<file path="config.mk">
export PLATFORM = ihp-sg13g2
export DESIGN_NAME = lemming_world
export DESIGN_NICKNAME = d
export VERILOG_FILES = /design/src/rtl/lemming_pkg.sv /design/src/rtl/lemming_step_timer.sv /design/src/rtl/lemming_world.sv
export SDC_FILE = /design/constraint.sdc
export NUM_CORES = 1
export LEC_CHECK = 0
export ABC_AREA = 1
export BUFFER_PORTS_ARGS = -buffer_cell sg13g2_buf_1
export CORE_UTILIZATION = 25
export DETAILED_ROUTE_END_ITERATION = 16
export PLACE_DENSITY_LB_ADDON = 0.05
export SETUP_SLACK_MARGIN = 0.4
export SKIP_LAST_GASP = 1
export SYNTH_ARGS = -nofsm -noshare
export SYNTH_HDL_FRONTEND = slang
export SYNTH_HIERARCHICAL = 1
export SYNTH_SLANG_ARGS = --single-unit
</file>
<file path="constraint.sdc">
create_clock -name clk -period 2.5 [get_ports clk]
set_input_delay 0.5 -clock clk [delete_from_list [all_inputs] [get_ports clk]]
set_output_delay 0.5 -clock clk [all_outputs]
set_load 0.01 [all_outputs]
</file>
<file path="src/rtl/lemming_pkg.sv">
// Shared definitions for the lemming playfield and its walker FSM.
// Used by lemming_step_timer and lemming_world.
package lemming_pkg;

    // Default playfield geometry and step rate
    localparam int DEF_ARENA_W  = 16;
    localparam int DEF_STEP_DIV = 4;

    // Direction encoding shared with the walker FSM
    localparam logic DIR_LEFT  = 1'b0;
    localparam logic DIR_RIGHT = 1'b1;

    // World FSM: frozen or stepping
    typedef enum logic {
        ST_IDLE,
        ST_RUN
    } world_state_t;

endpackage

</file>
<file path="src/rtl/lemming_step_timer.sv">
// Step-rate divider with the IDLE/RUN world FSM.
// tick is high on the last divider count of each period while running.
module lemming_step_timer
    import lemming_pkg::*;
#(
    parameter int STEP_DIV = DEF_STEP_DIV
) (
    input  logic clk,
    input  logic areset,
    input  logic run,
    output logic tick
);

    localparam int                CNT_W    = (STEP_DIV > 1) ? $clog2(STEP_DIV) : 1;
    localparam logic [CNT_W-1:0]  CNT_LAST = CNT_W'(STEP_DIV - 1);

    world_state_t     state, state_next;
    logic [CNT_W-1:0] count, count_next;

    // State and divider registers
    always_ff @(posedge clk or posedge areset) begin
        if (areset) begin
            state <= ST_IDLE;
            count <= '0;
        end else begin
            // NOTE: non-blocking so every flop samples pre-edge values, independent of statement order.
            state <= state_next;
            count <= count_next;
        end
    end

    // Next-state, divider advance and tick decode
    always_comb begin
        // NOTE: defaults first so no path leaves a signal unassigned, which would infer a latch.
        state_next = state;
        count_next = count;
        tick       = 1'b0;
        case (state)
            ST_IDLE: begin
                count_next = '0;
                if (run) state_next = ST_RUN;
            end
            ST_RUN: begin
                if (!run) begin
                    state_next = ST_IDLE;
                    count_next = '0;
                end else begin
                    tick       = (count == CNT_LAST);
                    count_next = tick ? '0 : count + CNT_W'(1);
                end
            end
            default: begin
                state_next = ST_IDLE;
                count_next = '0;
            end
        endcase
    end

endmodule

</file>
<file path="src/rtl/lemming_world.sv">
// Playfield model for one lemming: position counter, wall/obstacle bumps,
// placement override and protocol-error flag.
// Optional obstacle register enabled by defining LEMMING_OBSTACLE_EN.
module lemming_world
    import lemming_pkg::*;
#(
    parameter int ARENA_W  = DEF_ARENA_W,
    parameter int STEP_DIV = DEF_STEP_DIV,
    parameter int POS_W    = 4
) (
    input  logic             clk,
    input  logic             areset,
    input  logic             run,
    input  logic             walk_left,
    input  logic             walk_right,
    input  logic             place_valid,
    input  logic [POS_W-1:0] place_pos,
    input  logic             obst_valid,
    input  logic [POS_W-1:0] obst_pos,
    output logic             bump_left,
    output logic             bump_right,
    output logic [POS_W-1:0] pos,
    output logic             step_tick,
    output logic             proto_err
);

    localparam logic [POS_W-1:0] LAST_POS = POS_W'(ARENA_W - 1);

    logic             tick;
    logic [POS_W-1:0] target_left, target_right, place_clamped;
    logic             hit_left, hit_right;
    logic [POS_W-1:0] pos_next;
    logic             bump_left_next, bump_right_next, proto_err_next;

    lemming_step_timer #(
        .STEP_DIV (STEP_DIV)
    ) u_timer (
        .clk    (clk),
        .areset (areset),
        .run    (run),
        .tick   (tick)
    );

    assign target_left   = pos - POS_W'(1);
    assign target_right  = pos + POS_W'(1);
    assign place_clamped = (int'(place_pos) >= ARENA_W) ? LAST_POS : place_pos;

`ifdef LEMMING_OBSTACLE_EN
    logic             obst_vld_q;
    logic [POS_W-1:0] obst_cell_q;

    // Obstacle register; out-of-arena cells load as invalid
    always_ff @(posedge clk or posedge areset) begin
        if (areset) begin
            obst_vld_q  <= 1'b0;
            obst_cell_q <= '0;
        end else if (obst_valid) begin
            obst_vld_q  <= (int'(obst_pos) < ARENA_W);
            obst_cell_q <= obst_pos;
        end
    end

    assign hit_left  = obst_vld_q && (obst_cell_q == target_left);
    assign hit_right = obst_vld_q && (obst_cell_q == target_right);
`else
    // Obstacle ports are kept for a uniform interface but have no effect
    wire unused_obst = ^{obst_valid, obst_pos};

    assign hit_left  = 1'b0;
    assign hit_right = 1'b0;
`endif

    // Step evaluation on a tick; placement overrides the move and any bump
    always_comb begin
        pos_next        = pos;
        bump_left_next  = 1'b0;
        bump_right_next = 1'b0;
        proto_err_next  = proto_err;
        if (tick) begin
            if (walk_left == walk_right) begin
                proto_err_next = 1'b1;
            end else if (walk_left) begin
                if (pos == '0 || hit_left) bump_left_next = 1'b1;
                else                       pos_next       = target_left;
            end else begin
                if (pos == LAST_POS || hit_right) bump_right_next = 1'b1;
                else                              pos_next        = target_right;
            end
        end
        if (place_valid) begin
            pos_next        = place_clamped;
            bump_left_next  = 1'b0;
            bump_right_next = 1'b0;
        end
    end

    // Registered outputs
    always_ff @(posedge clk or posedge areset) begin
        if (areset) begin
            pos        <= '0;
            bump_left  <= 1'b0;
            bump_right <= 1'b0;
            step_tick  <= 1'b0;
            proto_err  <= 1'b0;
        end else begin
            pos        <= pos_next;
            bump_left  <= bump_left_next;
            bump_right <= bump_right_next;
            step_tick  <= tick;
            proto_err  <= proto_err_next;
        end
    end

endmodule

</file>
==> results.toml, run 1 <==
[floorplanning]
die_x_um = 100
io_pins = 23
rows = 16
core_area_um2 = 3890
taps = 0
die_h_um = 100
dieArea_um2 = 10000
start_util_pct = 27.1

[synth]
ys_ff_latch = 11
synth_compound_area_share_pct = 2.06
syn_inst = 71
syn_area_per_cell_um2 = 14.9
synthMuxAreaShare_pct = 0
yosys.area_share.simple_pct = 36.6
synth_nets = 86
ys.warnings.count = 4
synth_xor_area_share_pct = 5.50
synth_comb_area_leader = "simple AND/OR/NAND/NOR gates"
synth_area_um2 = 1060
synth-seq-area-share_pct = 51.0
ys_types = 16

[route]
route.metal3.wl_um = 893
ant_nets = 0
routedWlPerCell_um = 20.1
vias_per_cell = 5.13
first_pass_iters = 4
wirelength_metal2_um = 956
vias = 472
drt_iter0_drc = 13
drc_errors = 0
metal4_length_um = 0
finalWirelength_um = 1850

[finish]
nets = 108
antennaDiodeCount = 0
area_growth_pct = 14.8
drive_gt1_share_pct = 9.78
stdcell_count = 92

[placed_design]
globalplace.congestion = 0.471
place_inst = 88
pre_cts_ws_ns = 1.12
hpwl_um = 1520
portBuffers = 17

[clock_network]
numCtsBuffers = 3
post-cts-setup-buffer-count = 0
cts_tree = "built"
cts.repair.resized = 0
cts_buffer_depth = 2
htreeDepth = 1
clkLatencyLatePin_ns = 0.17
cts-root-buf = "buf_2"
clkTransAtPathRegs_ns = 0.07
clock-sinks = 11
hold_buffers = 0

[power]
power.density_nw_per_um2 = 288
power_frac_comb_pct = 10.3
pwr-share-clk_pct = 17.6
switching_power_uw = 61.8
vdd_drop_max_v = 0.000895
seq_power_share_pct = 72.1
power.total_uw = 348
p_int_uw = 287
leakage_uw = 0.167
power.share.switching_pct = 17.7

[sta]
tns_ns = 0
finalMaxSlewViolations = 0
max_slew_margin_pct = 90.8
clock_skew_ns = 0.00996
setup_ws_ns = 1.32
finalHoldViolCount = 0
layout_min_cycle_time_ns = 1.18
rsz0062_at_grt = "false"
tightest_slew_ns = 0.230
setup_violations = 0
clock.fmax_mhz = 848
period_share_pct = 47.2
drv_fanout = 0
whs_ns = 0.287

[hold_path]
holdCritPathClass = "register to register"
min-delay-start = "u_timer/count[0]"

[outcome]
outcome = "completed"

[job]
max_cap_viol_count = 0

[setup_path]
critPathArrivalTime_ns = 1.22
cp-startpoint = "run"
slowest_delay_ns = 0.16
critPathKind = "primary input to register"
path_max_fanout = 4
path_cells = "buf_1, nand2_2, nor2_1, nor2b_2, inv_1, nor3_2, nand2_1, nand3_1"
critPathLaunchType = "primary input"
crit_family = "simple AND/OR/NAND/NOR gates"
crit_required_ns = 2.54
crit_slowest_cell = "nor3_2"
rr_startpoint = "u_timer/count[0]"
critPathCaptureType = "register"
path_buf_inv = 2

[grt]
track_usage_pct = 2.95
grt_pass1_wl_um = 3100
gr-total-overflow = 0
grt_max_degree = 9
antenna_found_initial = 0
grt_pass1_vias = 546
==> per-layer routing <==
metal | share of wire (%) | GRT usage, % | up-vias
Metal1 | - | - | 273
Metal5 | 0 | 0 | -
Metal3 | 48 | 5.37 | 0
Metal2 | 52 | 6.52 | 199
Metal4 | 0 | 0 | 0
==> worst paths after layout <==
path,slack (ns),cells past startpoint,to
min in group asynchronous,0.58,2,u_timer/state
min reg2reg,0.29,1,u_timer/count[0]
min,0.29,1,u_timer/count[0]
max,1.32,8,pos[3]
max in group asynchronous,1.74,2,pos[3]
max reg2reg,1.52,7,pos[3]
==> Yosys cell counts (all sizes together) <==
| cell type | count | area (um^2) |
|---|---|---|
| nor2b | 5 | 49.0 |
| xnor2 | 4 | 58.1 |
| dfrbpq | 11 | 539 |
| nor3 | 1 | 16.3 |
| nand3 | 12 | 109 |
| inv | 8 | 50.8 |
| nor2 | 7 | 54.4 |
| nand2b | 1 | 9.07 |
| o21ai | 1 | 9.07 |
| a21o | 1 | 12.7 |
| nand2 | 20 | 149 |
==> cell families (layout without fill, tap and decap cells) <==
logic type | after synthesis | in the layout
AO/OA/AOI/OAI | 2 | 2
flip-flops | 11 | 11
AND/OR/NAND/NOR | 46 | 46
buffers and inverters | 8 | 29
XOR/XNOR | 4 | 4
==> power by group through the flow <==
stage	Combinational, uW	Clock, uW	Sequential (uW)
CTS	37.2	63.2	251
detailed placement	37.0	0	256
finish	36.0	61.3	251
global route	41.1	70.9	252
global placement	37.1	0	256
floorplan	23.0	0	256
==> layout make-up <==
type	count	area (um^2)
fillers	279	2680
multi-input cells	52	466
clock inverters	1	5.44
flip-flops and latches	11	539
inverters	8	50.8
clock buffers	3	27.2
repair buffers	17	123
==> cell usage in the layout (no fill, tap or decap), drive strengths merged <==
cell	synthesis	layout
nor2	7	7
nor3	1	1
a21o	1	1
nand2b	1	1
xnor2	4	4
dfrbpq	11	11
nand2	20	20
o21ai	1	1
buf	0	20
inv	8	9
nand3	12	12
nor2b	5	5
==> state kept, by name, summed over array words and instances, names as in the netlist <==
signal / cells
step_tick: 1
proto_err: 1
bump_right: 1
u_timer/state: 1
u_timer/count: 2
pos: 4
bump_left: 1
==> per-stage QoR <==
stage               utilization [%]  instance area (um^2)
floorplan                         -                  1060
global placement               30.3                  1180
detailed placement             30.3                  1180
CTS                            31.2                  1210
global route                   31.2                  1210
finish                         31.2                  1210
No activity file was read; power rests on OpenSTA's default activity.
==> run 2: changes to the inputs <==
- ABC_AREA: 1 -> 0
- clock period: 2.5 -> 0.95 ns (I/O delays scaled with it)
==> run 2 against run 1 <==
  * The flow now finishes with violations (negative setup slack)
  * Routed wire length increased by 34%
  * Sequential share of layout area shrank 13 points
  * Core utilization increased by 8.0 points
  * Non-clock buffer count up 38
  * Via count rose by 40%
  * Synthesized area grew 12%
  * Cell count is 41% higher
  * Die area increased by 7.5%
  * Total power rose to 2.9 times the previous value
  * Combinational power grew to 5.7 times the previous value
==> results.toml, run 2 <==
[outcome]
outcome = "complete, but fails checks"
violations = "negative setup slack"

[synth]
synth-seq-area-share_pct = 45.7
synth_nets = 90
ys_ff_latch = 11
ys.warnings.count = 4
synth_commonest_cells = "dfrbpq_1 (11), inv_1 (8), o21ai_1 (6)"
synthMostInstantiatedCell = "dfrbpq_1"
ys_types = 26
synth.area.top_cells = "dfrbpq_1 (46%), nand4_1 (4.6%), o21ai_1 (4.6%)"
ys.flop_type = "dfrbpq_1"
synth_area_um2 = 1180
synth_top_area_share_pct = 45.7
syn_area_per_cell_um2 = 15.7
synth_top_area_cell = "dfrbpq_1"
syn_inst = 75

[power]
p_int_uw = 828
power.share.switching_pct = 19.1
leakage_uw = 0.172
seq_power_share_pct = 63.9
switching_power_uw = 196
pwr-share-clk_pct = 16.0
vdd_drop_max_v = 0.00664
power.density_nw_per_um2 = 597
power_frac_comb_pct = 20.1

[placed_design]
placed_area_um2 = 1440
portBuffers = 17
globalplace.congestion = 0.455
hpwl_um = 1990

[grt]
antenna_found_initial = 0
grt_max_degree = 9
track_usage_pct = 3.47
grt_pass1_vias = 680
gr-total-overflow = 0
grt_pass1_wl_um = 4050

[clock_network]
htreeDepth = 1
cts-root-buf = "buf_2"
numCtsBuffers = 3
clkLatencyLatePin_ns = 0.16
cts_buffer_depth = 2
clkTransAtPathRegs_ns = 0.07
cts_tree = "built"
clock-sinks = 11

[finish]
largest-register = "pos"
stdcell_area_um2 = 1720
antennaDiodeCount = 0
layout_common_cells = "buf_1 (37), buf_2 (15), inv_1 (8), dfrbpq_1 (7), o21ai_1 (6)"
mostFrequentLayoutCell = "buf_1"
reg_top3 = "pos: 4 flops, u_timer/count: 2 flops"
nets = 146
drive_gt1_share_pct = 26.2
largest_reg_flops = 4
area_growth_pct = 45.5

[setup_path]
crit_slowest_cell = "and4_2"
path_cells = "and4_2, and4_1, a21oi_1, a221oi_1, a21o_1"
slowest_delay_ns = 0.23
ff2ff_setup_slack_ns = -0.02
r2r_end = "pos[2]"
setup.worst_path.end = "pos[2]"
critPathLaunchType = "register"
reg2reg_depth = 5
crit_required_ns = 1.00
critPathCaptureType = "register"
cp-startpoint = "u_timer/count[1]"
critPathArrivalTime_ns = 1.03
path_buf_inv = 0
path_max_fanout = 6
cp.depth = 5
rr_startpoint = "u_timer/count[1]"
crit_family = "simple AND/OR/NAND/NOR gates"
critPathKind = "register to register"

[sta]
finalMaxSlewViolations = 0
setup_ws_ns = -0.0235
rsz0062_at_grt = "true"
tightest_slew_ns = 0.228
drv_fanout = 0
whs_ns = 0.177
layout_min_cycle_time_ns = 0.973
finalHoldViolCount = 0
clock.fmax_mhz = 1030
clock_skew_ns = 0.00283
max_slew_margin_pct = 90.9
period_share_pct = 102
setup_violations = 2

[route]
first_pass_iters = 4
vias = 662
ant_nets = 0
drc_errors = 0
finalWirelength_um = 2470
drt_iter0_drc = 32
vias_per_cell = 5.09
routedWlPerCell_um = 19.0

[floorplanning]
dieArea_um2 = 10800
die_x_um = 104
core_area_um2 = 4380
io_pins = 23
rows = 17
die_h_um = 104
start_util_pct = 26.9
taps = 0

[hold_path]
holdPathStages = 3
holdCritPathClass = "primary input to register"

[job]
max_cap_viol_count = 0
[run 2: changes by cell type after synthesis, moves of 3 or more]
cell	previous run	this run
xnor2_1	4	1
o21ai_1	1	6
nand3_1	12	2
nand2_1	19	5
nand4_1	0	5
a21oi_1	0	3
nor3_1	0	4
[run 2: power by group through the flow]
stage | Clock [uW] | Sequential (uW) | Combinational, uW
global route | 188 | 656 | 228
floorplan | 0 | 663 | 91.1
finish | 164 | 654 | 206
detailed placement | 0 | 662 | 136
global placement | 0 | 662 | 136
CTS | 173 | 653 | 170
[run 2: cells by family (layout without fill, tap and decap cells)]
kind of cell	after synthesis	after routing	synth area share [%]
AO/OA/AOI/OAI	15	15	13.5
buffers and inverters	12	67	9.54
flip-flops	11	11	45.7
XOR/XNOR	2	2	2.46
AND/OR/NAND/NOR	35	35	28.8
[run 2: cell type report]
type / count / area, um^2
multi-input combinational: 52 / 552
clock inverter: 1 / 5.44
sequential: 11 / 546
inverter: 8 / 45.4
fill: 302 / 2660
clock buffer: 3 / 27.2
timing repair buffer: 55 / 541
[run 2: worst min-delay path by stage]
stage | start | end | slack, ns
6_report | place_pos[1] | pos[1] | 0.18
5_1_grt | place_pos[1] | pos[1] | 0.17
4_1_cts | place_pos[1] | pos[1] | 0.17
3_5_place_dp | proto_err | proto_err | 0.27
3_3_place_gp | proto_err | proto_err | 0.27
2_1_floorplan | run | u_timer/state | 0.22
[run 2: per-layer routing]
layer | routed length (um) | up-vias | GRT usage, %
Metal1 | - | 379 | -
Metal2 | 1360 | 279 | 8.24
Metal3 | 1100 | 4 | 5.92
Metal4 | 19 | 0 | 0
Metal5 | 0 | - | 0
[run 2: worst min-delay path: cells and delay by family]
kind                   cells  cell delay, ns
buffers and inverters      1            0.05
AO/OA/AOI/OAI              1            0.04
AND/OR/NAND/NOR            1            0.04
[run 2: per-stage QoR]
stage / setup slack (ns) / setup TNS, ns / std cells / power, uW / util, %
after global placement: -0.108 / -0.320 / 114 / 798 / 32.9
after detailed placement: -0.0982 / -0.300 / 114 / 797 / 32.9
after global routing: -0.107 / -0.296 / 130 / 1070 / 39.2
after floorplan: 0.0223 / 0 / 75 / 754 / -
after CTS: -0.0395 / -0.0453 / 124 / 996 / 36.2
final: -0.0235 / -0.0355 / 130 / 1020 / 39.2
[run 2: timing repair]
| item | CTS | global route |
|---|---|---|
| setup buffers | 6 | 6 |
| setup endpoints to repair | 16 | 18 |
| hold buffers | 0 | 0 |
| pin swaps | 7 | 9 |
| resized for setup | 19 | 11 |
==> run 3: changes to the inputs <==
==> constraint.sdc (replaced) <==
create_clock -name clk -period 0.95 [get_ports clk]
set_input_delay 0.0475 -clock clk [delete_from_list [all_inputs] [get_ports clk]]
set_output_delay 0.0475 -clock clk [all_outputs]
set_load 0.01 [all_outputs]
==> run 3 against run 2 <==
  * The run still ends with negative setup slack unresolved
  * Non-clock buffer count decreased by 14
  * Largest power group unchanged
  * Core utilization decreased by 4.0 points
  * Count of clock-buffer cells in the layout unchanged
  * Maximum frequency decreased by 3.0%
==> results.toml, run 3 (synthesized netlist as in run 2, its figures left out) <==
[finish]
antennaDiodeCount = 0
largest-register = "pos"
reg_top3 = "pos: 4 flops, u_timer/count: 2 flops"
regArea_um2 = 546
num-fill-cells = 306
mostFrequentLayoutCell = "buf_1"
area_growth_pct = 30.6
drive_gt1_share_pct = 21.6
multiInputGateArea_um2 = 541
nets = 132
stdcell_count = 116
largest_reg_flops = 4
layout_common_cells = "buf_1 (30), buf_2 (10), inv_1 (8), dfrbpq_1 (7), o21ai_1 (6)"

[sta]
setup_violations = 1
clock.fmax_mhz = 996
drv_fanout = 0
period_share_pct = 106
finalMaxSlewViolations = 0
max_slew_margin_pct = 90.9
setup_ws_ns = -0.0536
tns_ns = -0.0536
tightest_slew_ns = 0.228
layout_min_cycle_time_ns = 1.00
rsz0062_at_grt = "true"
finalHoldViolCount = 0
clock_skew_ns = 0.00363

[power]
power_frac_comb_pct = 17.4
leakage_uw = 0.182
vdd_drop_max_v = 0.00262
seq_power_share_pct = 66.5
switching_power_uw = 189
pwr-share-clk_pct = 16.0
power.share.switching_pct = 19.1
power.density_nw_per_um2 = 641
p_int_uw = 798

[setup_path]
reg2reg_depth = 5
critPathCaptureType = "register"
critPathArrivalTime_ns = 1.05
crit_required_ns = 1.00
path_max_fanout = 7
critPathKind = "register to register"
critPathLaunchType = "register"

[hold_path]
holdCritPathClass = "primary input to register"
holdPathStages = 3

[grt]
gr-total-overflow = 0
track_usage_pct = 3.63
antenna_found_initial = 0
grt_pass1_wl_um = 4270
grt_pass1_vias = 730
grt_max_degree = 9

[job]
max_cap_viol_count = 0

[placed_design]
portBuffers = 17
place_inst = 104
globalplace.congestion = 0.491
hpwl_um = 2020

[floorplanning]
io_pins = 23
die_x_um = 104
start_util_pct = 26.9
core_area_um2 = 4380
dieArea_um2 = 10800
die_h_um = 104
taps = 0
rows = 17

[clock_network]
clkTransAtPathRegs_ns = 0.06
cts_buffer_depth = 2
hold_buffers = 0
numCtsBuffers = 3
clkLatencyLatePin_ns = 0.16
htreeDepth = 1
clock-sinks = 11
cts_tree = "built"
cts-root-buf = "buf_2"

[outcome]
outcome = "complete, but fails checks"
violations = "negative setup slack"

[route]
drt_iter0_drc = 41
ant_nets = 0
vias_per_cell = 5.61
first_pass_iters = 4
drc_errors = 0
routedWlPerCell_um = 21.7
vias = 651
finalWirelength_um = 2520
## run 3: power by group through the flow
stage	registers, uW	logic, uW	clock network [uW]
final	657	172	158
after global routing	659	192	188
after CTS	657	170	168
after detailed placement	665	130	0
after global placement	665	131	0
after floorplan	664	93.9	0
## run 3: worst paths after layout
check	startpoint	slack (ns)	to
worst min register to register	proto_err	0.28	proto_err
max in group asynchronous	areset	0.64	proto_err
worst min-delay path	place_pos[1]	0.04	pos[1]
min in group asynchronous	areset	0.15	u_timer/count[1]
worst max register to register	u_timer/count[0]	-0.05	pos[2]
worst max-delay path	u_timer/count[0]	-0.05	pos[2]
## run 3: critical path, cell delays in order, from the launching register on
cell      delay (ns)
dfrbpq_1        0.20
and4_2          0.24
and3_1          0.15
o21ai_1         0.06
a221oi_1        0.14
a21o_1          0.10
## run 3: repair_timing
item	CTS	global route
setup buffers	6	2
setup endpoints to repair	12	13
resized for setup	16	2
pin swaps	6	2
cloned	0	0
## run 3: layer usage
metal,track usage (%),vias to the layer above,routed length [um]
Metal1,-,350,-
Metal2,8.15,295,1240
Metal3,6.52,6,1250
Metal5,0,-,0
Metal4,0,0,23
## run 3: through the flow
stage | area [um^2] | hold WS (ns) | total power (uW) | worst slack (ns) | util [%]
after floorplan | 1200 | 0.0797 | 758 | 0.0313 | -
after global placement | 1360 | 0.214 | 796 | -0.0265 | 31.1
after detailed placement | 1360 | 0.209 | 795 | -0.0348 | 31.1
after CTS | 1520 | 0.0230 | 995 | -0.0652 | 34.8
after global routing | 1540 | 0.0331 | 1040 | -0.145 | 35.2
final | 1540 | 0.0353 | 988 | -0.0536 | 35.2
## run 3: layout make-up
type	count	area share, %
Multi-Input combinational cell	52	35.1
Clock buffer	3	1.77
Inverter	8	2.94
Sequential cell	11	35.5
Clock inverter	1	0.353
Timing Repair Buffer	41	24.4
